File: src/rtl/proc_pkg.sv
// Shared definitions for the simple processor: opcodes, timestep codes,
// the latched instruction layout and the bus width.
package proc_pkg;

    localparam int DATA_W = 10;

    typedef enum logic [1:0] {
        OP_LOAD = 2'b00,
        OP_COPY = 2'b01,
        OP_ADD  = 2'b10,
        OP_SUB  = 2'b11
    } opcode_t;

    typedef logic [1:0] step_t;

    localparam step_t T0 = 2'd0;
    localparam step_t T1 = 2'd1;
    localparam step_t T2 = 2'd2;
    localparam step_t T3 = 2'd3;

    typedef struct packed {
        opcode_t    op;
        logic [1:0] rx;
        logic [1:0] ry;
    } ir_t;

endpackage

File: src/rtl/upcount2.sv
// Two-bit up counter with synchronous active-low reset, enable and
// synchronous clear (clear wins over enable).
module upcount2 (
    input  logic       clk,
    input  logic       rstb,
    input  logic       en,
    input  logic       clr,
    output logic [1:0] q
);

    always_ff @(posedge clk) begin
        if (!rstb) begin
            q <= 2'd0;
        end else if (clr) begin
            q <= 2'd0;
        end else if (en) begin
            q <= q + 2'd1;
        end
    end

endmodule

File: src/rtl/controller.sv
// Multi-cycle control unit: latches an instruction in T0 and sequences the
// bus, register-file and ALU strobes, decoded from the timestep and IR only.
module controller
    import proc_pkg::*;
(
    input  logic       CLK,
    input  logic       RSTb,
    input  logic [9:0] INSTR,
    input  logic       EXEC,
    output logic [1:0] TIME,
    output logic       DONE,
    output logic       EXT_OE,
    output logic       RF_OE,
    output logic [1:0] RF_RADDR,
    output logic       RF_WE,
    output logic [1:0] RF_WADDR,
    output logic       A_LD,
    output logic       G_LD,
    output logic       G_OE,
    output logic       ALU_OP
);

    ir_t  ir;
    logic cnt_en;
    logic cnt_clr;

    // INSTR[3:0] carries no meaning for this instruction set.
    logic unused_instr;
    assign unused_instr = ^INSTR[3:0];

    // EXEC only matters while idle; once running the counter free-runs until DONE.
    assign cnt_en  = (TIME != T0) || EXEC;
    assign cnt_clr = DONE;

    upcount2 u_step (
        .clk  (CLK),
        .rstb (RSTb),
        .en   (cnt_en),
        .clr  (cnt_clr),
        .q    (TIME)
    );

    always_ff @(posedge CLK) begin
        if (!RSTb) begin
            ir <= '0;
        end else if (TIME == T0 && EXEC) begin
            ir <= ir_t'(INSTR[9:4]);
        end
    end

    always_comb begin
        DONE     = 1'b0;
        EXT_OE   = 1'b0;
        RF_OE    = 1'b0;
        RF_RADDR = 2'b00;
        RF_WE    = 1'b0;
        RF_WADDR = 2'b00;
        A_LD     = 1'b0;
        G_LD     = 1'b0;
        G_OE     = 1'b0;
        ALU_OP   = 1'b0;
        case (TIME)
            T1: begin
                case (ir.op)
                    OP_LOAD: begin
                        EXT_OE   = 1'b1;
                        RF_WE    = 1'b1;
                        RF_WADDR = ir.rx;
                        DONE     = 1'b1;
                    end
                    OP_COPY: begin
                        RF_OE    = 1'b1;
                        RF_RADDR = ir.ry;
                        RF_WE    = 1'b1;
                        RF_WADDR = ir.rx;
                        DONE     = 1'b1;
                    end
                    default: begin
                        RF_OE    = 1'b1;
                        RF_RADDR = ir.rx;
                        A_LD     = 1'b1;
                    end
                endcase
            end
            T2: begin
                if (ir.op[1]) begin
                    RF_OE    = 1'b1;
                    RF_RADDR = ir.ry;
                    G_LD     = 1'b1;
                    ALU_OP   = ir.op[0];
                end
            end
            T3: begin
                if (ir.op[1]) begin
                    G_OE     = 1'b1;
                    RF_WE    = 1'b1;
                    RF_WADDR = ir.rx;
                    DONE     = 1'b1;
                end
            end
            default: ;
        endcase
    end

endmodule

File: config.mk
export PLATFORM = asap7
export DESIGN_NAME = controller
export DESIGN_NICKNAME = d
export VERILOG_FILES = /design/src/rtl/proc_pkg.sv /design/src/rtl/upcount2.sv /design/src/rtl/controller.sv
export SDC_FILE = /design/constraint.sdc
export NUM_CORES = 1
export LEC_CHECK = 0
export ABC_AREA = 1
export BUFFER_PORTS_ARGS = -buffer_cell BUFx4_ASAP7_75t_R
export CAP_MARGIN = 30
export CORE_MARGIN = 2
export CORE_UTILIZATION = 40
export CORNER = BC
export DETAILED_ROUTE_END_ITERATION = 7
export GPL_ROUTABILITY_DRIVEN = 0
export HOLD_SLACK_MARGIN = 12.0
export PLACE_DENSITY = 0.77
export SETUP_SLACK_MARGIN = 30.0
export SKIP_LAST_GASP = 1
export SYNTH_ARGS = -nofsm -noshare
export SYNTH_HDL_FRONTEND = slang
export SYNTH_SLANG_ARGS = --single-unit
export TNS_END_PERCENT = 30
File: constraint.sdc
# times in ps, capacitances in fF
create_clock -name CLK -period 440 [get_ports CLK]
set_input_delay 88 -clock CLK [delete_from_list [all_inputs] [get_ports CLK]]
set_output_delay 88 -clock CLK [all_outputs]
set_load 2 [all_outputs]
==> results.ini, run 1 <==
[place]
hpwl_um = 150.8
place_inst = 119
port_buffers = 22
place_ws_ps = 209.1

[clock_tree]
root_buffer = BUFx2
clock_latency_ps = 28
cts_max_path_buffers = 2
cts_resized = 0
cts_setup_buffers = 0
cts_sinks = 8
htree_levels = 1
cts_hold_buf = 0
cts_buffers = 3
clk_pin_slew_ps = 12
cts_tree = done

[sta]
min_period_over_period_pct = 59.63
max_clock_freq_ghz = 3.811
hold_viol_final = 0
worstMarginPinSlew_ps = 65.90
slew_violations = 0
rsz0062_at_grt = false
clock_skew_ps = 1.365
fin_crit_ps = 262.4
setup_ws_ps = 177.6
setup_viol = 0
setup_tns_ps = 0
relSlewSlack_pct = 79.40

[finish]
multi_input_area_um2 = 5.511
layoutNonFillerInstCount = 122
syn_to_final_growth_pct = 30.55
regArea_um2 = 2.333
fill_cells = 121
layout.nets = 103
diodes = 0
drive_gt1_share_pct = 53.41

[synth]
synth.largest_area_cell = DFFHQNx1
synth_area_um2 = 9.113
ys_types = 24
ys_seq_area_share_pct = 25.60
ys_ff_latch = 8
mappedNetlistNets = 81
synth_cells = 68
netlist.area_leader.share_pct = 25.60
syn_avg_cell_area_um2 = 0.1340
synthTopCellsByArea = DFFHQNx1, OAI21x1, NOR2x2
yosysWarnings = 1

[worst_setup_path]
slowest_stage = DFFHQNx1
path_delay_family = flip-flops
path_class = reg -> out
path_cells = NOR2x1 -> NAND3x1 -> OAI21x1 -> BUFx4
end_kind = primary output
start_kind = flip-flop
crit_path_max_fanout = 5
worstSetupStartpoint = u_step.q[1]$_SDFFE_PP0P_
worstPathArrival_ps = 174
crit_path_max_incr_delay_ps = 63
r2r_start = u_step.q[1]$_SDFFE_PP0P_
crit_required_ps = 352
crit_buf_inv = 1

[routing]
vias_per_cell = 4.656
drc = 0
drt_wl_total_um = 166
wl_per_cell_um = 1.361
drtIter0Drc = 4
num_vias = 568
first_pass_iters = 2
final_antenna_net_count = 0

[worst_hold_path]
hp-class = reg -> reg
worstHoldStart = ir[0]$_SDFFE_PN0P_

[power]
leakagePower_uw = 0.007762
power.density_nw_per_um2 = 6677
ir_worst_vdd_uv = 2348

[floorplan]
die_w_um = 8.772
die_h_um = 8.772
die_area_um2 = 76.95
core_area_um2 = 21.56
ioPinCount = 27
num_rows = 17
initial_core_util_pct = 42.26

[global_route]
grt_util_m4_pct = 0.8452
busiest_layer = M3
m3_usage_pct = 5.807
grt_overflow = 0
grt_pass1_wl_um = 272
m2_usage_pct = 4.788
grt_use_total_pct = 2.803
grt_max_degree = 13
grt_pass1_vias = 591

[outcome]
outcome = completed

[job]
drv_cap = 0

## area by class of cell
class	instances	share of cell area (%)
clock buffers	3	1.838
inverters	11	5.025
multi-input cells	44	46.32
flip-flops and latches	8	19.61
well taps	34	8.333
repair buffers	22	18.87
## kinds of logic after synthesis
group | count (synthesis) | share of synthesized area (%)
buffers and inverters | 16 | 13.92
AO/OA/AOI/OAI | 15 | 18.88
flip-flops | 8 | 25.60
AND/OR/NAND/NOR | 29 | 41.60
## sequential cells by signal, indices dropped and copies added, names as in the netlist
signal	flops
ir	6
u_step.q	2
## worst min-delay path, delay by kind of cell (launching register included)
kind | cells | cell delay [ps]
simple gates | 2 | 23
flops | 1 | 38
## cell usage after synthesis (all sizes together)
library cell,instances
AND2,6
AND3,2
AO21,1
AOI21,5
BUF,5
DFFHQN,8
INV,11
NAND2,5
NAND3,3
NOR2,12
OA211,1
OAI21,8
OR2,1
## layout by cell type, fill, tap and decap left out
master | synthesis | routed
BUFx4 | 0 | 22
OAI21x1 | 8 | 8
DFFHQNx1 | 8 | 8
INVx1 | 7 | 7
NOR2x1 | 6 | 6
NOR2x2 | 6 | 6
AOI21x1 | 5 | 5
AND2x4 | 4 | 4
NAND2x1 | 3 | 3
BUFx2 | 2 | 3
INVx3 | 2 | 2
NAND2x2 | 2 | 2
NAND3x1 | 2 | 2
AND2x2 | 2 | 2
INVx4 | 1 | 1
OR2x6 | 1 | 1
AND3x4 | 1 | 1
AND3x1 | 1 | 1
INVx2 | 1 | 1
AO21x1 | 1 | 1
NAND3x2 | 1 | 1
OA211x2 | 1 | 1
## worst paths after layout
path,endpoint,slack (ps),cells after the start
worst max-delay path,RF_RADDR[0],178,4
worst min-delay path,ir[0]$_SDFFE_PN0P_,49,2
worst max register to register,ir[3]$_SDFFE_PN0P_,301,3
worst min register to register,ir[0]$_SDFFE_PN0P_,49,2
## metrics by stage
step	utilization (%)	cell area (um^2)	total power, uW	hold WS [ps]
2_1_floorplan	-	9.113	56.87	47.09
3_3_place_gp	54.16	11.68	61.32	48.35
3_5_place_dp	54.16	11.68	61.66	49.31
4_1_cts	55.17	11.90	79.86	49.43
5_1_grt	55.17	11.90	81.91	50.77
6_report	55.17	11.90	79.43	49.43
## metal layers
| metal | vias up | wire length (um) |
|---|---|---|
| M4 | 15 | 11 |
| M3 | 25 | 83 |
| M5 | 0 | 13 |
| M7 | - | 0 |
| M2 | 280 | 58 |
| M6 | 0 | 0 |
| M1 | 248 | - |
## power breakdown
| part | switching [uW] | total (uW) | internal [uW] |
|---|---|---|---|
| Clock | 9.70 | 18.8 | 9.15 |
| Combinational | 13.2 | 26.6 | 13.4 |
| Sequential | 3.64 | 34.0 | 30.3 |
| Total | 26.5 | 79.4 | 52.9 |
Note: power is estimated with default switching activity, not from simulation.
==> run 2: changes to the inputs <==
--- a/config.mk
+++ b/config.mk
@@ -14,7 +14,7 @@
 export DETAILED_ROUTE_END_ITERATION = 7
 export GPL_ROUTABILITY_DRIVEN = 0
 export HOLD_SLACK_MARGIN = 12.0
-export PLACE_DENSITY = 0.77
+export PLACE_DENSITY = 0.79
 export SETUP_SLACK_MARGIN = 30.0
 export SKIP_LAST_GASP = 1
 export SYNTH_ARGS = -nofsm -noshare
==> constraint.sdc (replaced) <==
# times in ps, capacitances in fF
create_clock -name CLK -period 210 [get_ports CLK]
set_input_delay 42 -clock CLK [delete_from_list [all_inputs] [get_ports CLK]]
set_output_delay 42 -clock CLK [all_outputs]
set_load 2 [all_outputs]
==> run 2 against run 1 <==
Register-to-register slack lost 230 ps. First-iteration DRC count increased by 100%. Flip-flop and latch count stayed put. Clock-buffer cell count stayed put. Clock power increased by 100%. Via count increased by 6.5%. Power rose by 120%. Sequential power rose by 110%. Die area unchanged. Final cell count is 6.6% higher. Final area increased by 8.7%. Critical endpoint unchanged. Largest cell class unchanged. Largest power group unchanged.
==> results.ini, run 2 (same netlist as run 1, synthesis figures left out) <==
[finish]
layout.nets = 111
multi_input_area_um2 = 5.686
final_common_cell = BUFx4
final_cell_mix = BUFx4, OAI21x1, BUFx4f, BUFx3
final_util_pct = 59.97
syn_to_final_growth_pct = 41.91
biggestRegsByFlops = ir: 6 flops, u_step.q: 2 flops
fill_cells = 113
diodes = 0
drive_gt1_share_pct = 63.54
largest_reg_flops = 6
top_register = ir
regArea_um2 = 2.377

[worst_setup_path]
worstPathArrival_ps = 152
crit_buf_inv = 2
crit_path_max_fanout = 5
r2r_start = u_step.q[1]$_SDFFE_PP0P_
crit_path_max_incr_delay_ps = 53
path_class = reg -> out
end_kind = primary output
slowest_stage = DFFHQNx2
path_cells = INVx4 -> NOR2x2 -> NAND3x1 -> OAI21x1 -> BUFx4f
path_delay_family = flip-flops
worstSetupStartpoint = u_step.q[0]$_SDFFE_PP0P_
crit_required_ps = 168
start_kind = flip-flop

[routing]
vias_per_cell = 4.654
drt_wl_total_um = 171
num_vias = 605
final_antenna_net_count = 0
drtIter0Drc = 8
wl_per_cell_um = 1.315
drc = 0
first_pass_iters = 2

[clock_tree]
cts_hold_buf = 0
cts_sinks = 8
root_buffer = BUFx2
cts_buffers = 3
htree_levels = 1
clock_latency_ps = 27
cts_tree = done
clk_pin_slew_ps = 11
cts_max_path_buffers = 2

[sta]
fin_crit_ps = 193.8
rsz0062_at_grt = true
setup_tns_ps = 0
relSlewSlack_pct = 83.60
hold_viol_final = 0
worstMarginPinSlew_ps = 52.47
min_period_over_period_pct = 92.31
setup_viol = 0
slew_violations = 0
clock_skew_ps = 1.139
max_clock_freq_ghz = 5.159

[power]
leakagePower_uw = 0.009087
ir_worst_vdd_uv = 4231
power.density_nw_per_um2 = 13320

[place]
hpwl_um = 144.5
port_buffers = 22

[global_route]
grt_pass1_wl_um = 287
grt_pass1_vias = 644
grt_use_total_pct = 2.903
grt_overflow = 0
grt_max_degree = 13

[floorplan]
core_area_um2 = 21.56
die_area_um2 = 76.95
die_h_um = 8.772
num_rows = 17
initial_core_util_pct = 42.26
die_w_um = 8.772
ioPinCount = 27

[worst_hold_path]
hp-class = in -> reg
worstHoldStart = INSTR[4]

[outcome]
outcome = completed

[job]
drv_cap = 0

## run 2: layout make-up
class | instances | share of cell area (%)
clock buffer | 3 | 1.691
timing repair buffer | 30 | 23.68
tap | 34 | 7.666
multi-input combinational | 44 | 43.97
sequential | 8 | 18.38
inverter | 11 | 4.622
## run 2: worst min-delay path: stages
cell and delay, ps:
BUFx4 16, OAI21x1 9, NOR2x2 6
## run 2: worst paths after layout
path	end	slack, ps	depth (start not counted)
hold reg to reg	ir[0]$_SDFFE_PN0P_	49	2
hold / removal	ir[0]$_SDFFE_PN0P_	34	3
setup reg to reg	ir[5]$_SDFFE_PN0P_	70	4
setup / recovery	RF_RADDR[0]	16	5
## run 2: per-stage QoR
| stage | hold WS, ps | power (uW) | setup WS [ps] | cells | cell area [um^2] |
|---|---|---|---|---|---|
| global route | 32.93 | 178.0 | 10.60 | 130 | 12.93 |
| floorplan | 46.32 | 119.1 | 32.68 | 68 | 9.113 |
| detailed placement | 49.03 | 129.0 | 24.76 | 119 | 11.68 |
| global placement | 48.35 | 128.4 | 26.03 | 119 | 11.68 |
| CTS | 33.50 | 172.0 | 10.55 | 127 | 12.67 |
| finish | 34.35 | 172.3 | 16.16 | 130 | 12.93 |
## run 2: what timing repair did
action                                  in CTS  in global routing
endpoints found under the setup margin      12                 12
pin swaps                                    5                  1
gates resized for setup                     14                  0
setup buffers                                5                  3
## run 2: metal layers
metal,vias up,routed length (um),global-route usage (%),part of all wire (%)
M2,294,60,5.342,35
M3,30,84,5.887,49
M4,16,12,0.8452,7.0
M5,0,13,2.087,7.6
M7,-,0,0,0
M1,265,-,-,-
M6,0,0,0,0
## run 2: power breakdown
group          internal (uW)  switching (uW)  leakage, uW
Combinational           32.4            30.9      0.00754
Clock                   19.1            19.4     0.000130
Sequential              64.0            6.51      0.00141
==> run 3: changes to the inputs <==
--- a/config.mk
+++ b/config.mk
@@ -11,10 +11,11 @@
 export CORE_MARGIN = 2
 export CORE_UTILIZATION = 40
 export CORNER = BC
+export CTS_CLUSTER_SIZE = 20
 export DETAILED_ROUTE_END_ITERATION = 7
 export GPL_ROUTABILITY_DRIVEN = 0
 export HOLD_SLACK_MARGIN = 12.0
-export PLACE_DENSITY = 0.79
+export PLACE_DENSITY = 0.77
 export SETUP_SLACK_MARGIN = 30.0
 export SKIP_LAST_GASP = 1
 export SYNTH_ARGS = -nofsm -noshare
==> constraint.sdc (replaced) <==
# times in ps, capacitances in fF
create_clock -name CLK -period 225 [get_ports CLK]
set_input_delay 45 -clock CLK [delete_from_list [all_inputs] [get_ports CLK]]
set_output_delay 45 -clock CLK [all_outputs]
set_load 2 [all_outputs]
==> run 3 against run 2 <==
Via count grew 3.1%. First-iteration DRC count decreased by 100%. Clock-buffer cell count unchanged. Power is 6.5% lower. Hold slack gained 2.1 ps. Critical path type unchanged.
==> results.ini, run 3 (same netlist as run 1, synthesis figures left out) <==
[power]
p_int_uw = 106.9
power.density_nw_per_um2 = 12620
swShare_pct = 33.67
power_frac_seq_pct = 40.7
power_frac_clock_pct = 23.1
leakagePower_uw = 0.008937
p_sw_uw = 54.26
ir_worst_vdd_uv = 5100
comb_power_share_pct = 36.1

[worst_setup_path]
crit_path_max_incr_delay_ps = 55
crit_buf_inv = 3
end_kind = primary output
slowest_stage = DFFHQNx2
start_kind = flip-flop
reg2regPathDepth = 4
path_delay_family = flip-flops
path_cells = INVx3 -> AND3x4 -> INVx2 -> NAND2x2 -> BUFx4
crit_path_max_fanout = 4
reg2reg_slack_ps = 85
crit_required_ps = 180
r2r_start = u_step.q[1]$_SDFFE_PP0P_
path_class = reg -> out
worstPathArrival_ps = 153
rr_endpoint = ir[3]$_SDFFE_PN0P_

[routing]
wl_per_cell_um = 1.406
num_vias = 624
drtIter0Drc = 0
final_antenna_net_count = 0
drt_wl_total_um = 180
vias_per_cell = 4.875
first_pass_iters = 1
drc = 0

[sta]
setup_viol = 0
setup_ws_ps = 26.76
setup_tns_ps = 0
rsz0062_at_grt = true
min_period_over_period_pct = 88.11
hold_viol_final = 0
slew_violations = 0
relSlewSlack_pct = 83.65
fin_crit_ps = 198.2
max_clock_freq_ghz = 5.044
worstMarginPinSlew_ps = 52.34
clock_skew_ps = 1.304

[finish]
regArea_um2 = 2.377
layout.nets = 109
diodes = 0
drive_gt1_share_pct = 62.77
fill_cells = 117
biggestRegsByFlops = ir: 6 flops, u_step.q: 2 flops
final_cell_mix = BUFx4, OAI21x1, INVx1, NOR2x2
syn_to_final_growth_pct = 40.15
multi_input_area_um2 = 5.686
top_register = ir
final_common_cell = BUFx4
layoutNonFillerInstCount = 128
largest_reg_flops = 6

[global_route]
grt_overflow = 0
grt_pass1_vias = 619
grt_pass1_wl_um = 298
grt_use_total_pct = 3.030
grt_max_degree = 13

[floorplan]
die_h_um = 8.772
die_w_um = 8.772
num_rows = 17
ioPinCount = 27
core_area_um2 = 21.56
die_area_um2 = 76.95
initial_core_util_pct = 42.26

[worst_hold_path]
min_to = ir[4]$_SDFFE_PN0P_
hp-class = in -> reg
worstHoldStart = INSTR[8]
worstHoldPathCells = 3

[clock_tree]
clk_pin_slew_ps = 12
cts_buffers = 3
cts_sinks = 8
htree_levels = 1
cts_hold_buf = 0
cts_max_path_buffers = 2
cts_tree = done
clock_latency_ps = 28
root_buffer = BUFx2

[place]
port_buffers = 22
hpwl_um = 150
place_ws_ps = 36.88
place_inst = 119

[outcome]
outcome = completed

[job]
drv_cap = 0

## run 3: changes by cell type in the layout (fill, tap and decap cells not counted)
cell / previous run / this run
BUFx4: 14 / 15
BUFx6f: 0 / 1
BUFx4f: 8 / 6
BUFx3: 8 / 6
## run 3: repair_timing
item,CTS,global route
pin swaps,5,4
endpoints found under the hold margin,0,0
resized for setup,13,1
endpoints found under the setup margin,11,11
setup buffers,5,1
## run 3: stage by stage
stage	hold WS, ps	power (uW)	area [um^2]	utilization (%)
2_1_floorplan	47.09	111.2	9.113	-
3_3_place_gp	48.35	119.9	11.68	54.16
3_5_place_dp	49.15	120.6	11.68	54.16
4_1_cts	36.32	160.6	12.66	58.69
5_1_grt	35.84	165.5	12.77	59.23
6_report	36.42	161.2	12.77	59.23
## run 3: power groups by stage
stage          registers [uW]  clock network (uW)  logic, uW
2_1_floorplan            65.3                   0       45.9
3_3_place_gp             67.9                   0       52.0
3_5_place_dp             68.0                   0       52.6
4_1_cts                  66.1                37.0       57.5
5_1_grt                  66.0                39.1       60.4
6_report                 65.7                37.3       58.2
## run 3: tightest hold or removal path, cell delays in order
cell	delay [ps]
BUFx4	16
OAI21x1	10
NOR2x2	6
## run 3: layout make-up
cell class / instances / share of cell area (%)
sequential: 8 / 18.61
tap: 34 / 7.763
multi-input combinational: 44 / 44.52
timing repair buffer: 28 / 22.72
clock buffer: 3 / 1.712
inverter: 11 / 4.680
## run 3: per-layer routing
| metal | track usage (%) | up-vias | wire, um |
|---|---|---|---|
| M1 | - | 261 | - |
| M2 | 5.568 | 317 | 63 |
| M3 | 6.364 | 28 | 91 |
| M4 | 0.8452 | 18 | 10 |
| M5 | 1.926 | 0 | 14 |
| M6 | 0 | 0 | 0 |
| M7 | 0 | - | 0 |
## run 3: worst max-delay path by stage
stage	startpoint	end	slack [ps]	cells after the start
floorplan	u_step.q[0]$_SDFFE_PP0P_	RF_WE	45	5
global placement	u_step.q[1]$_SDFFE_PP0P_	RF_RADDR[0]	38	4
detailed placement	u_step.q[1]$_SDFFE_PP0P_	RF_RADDR[0]	37	4
CTS	u_step.q[0]$_SDFFE_PP0P_	RF_RADDR[0]	22	5
global route	u_step.q[0]$_SDFFE_PP0P_	RF_WADDR[1]	21	5
finish	u_step.q[1]$_SDFFE_PP0P_	RF_OE	27	5
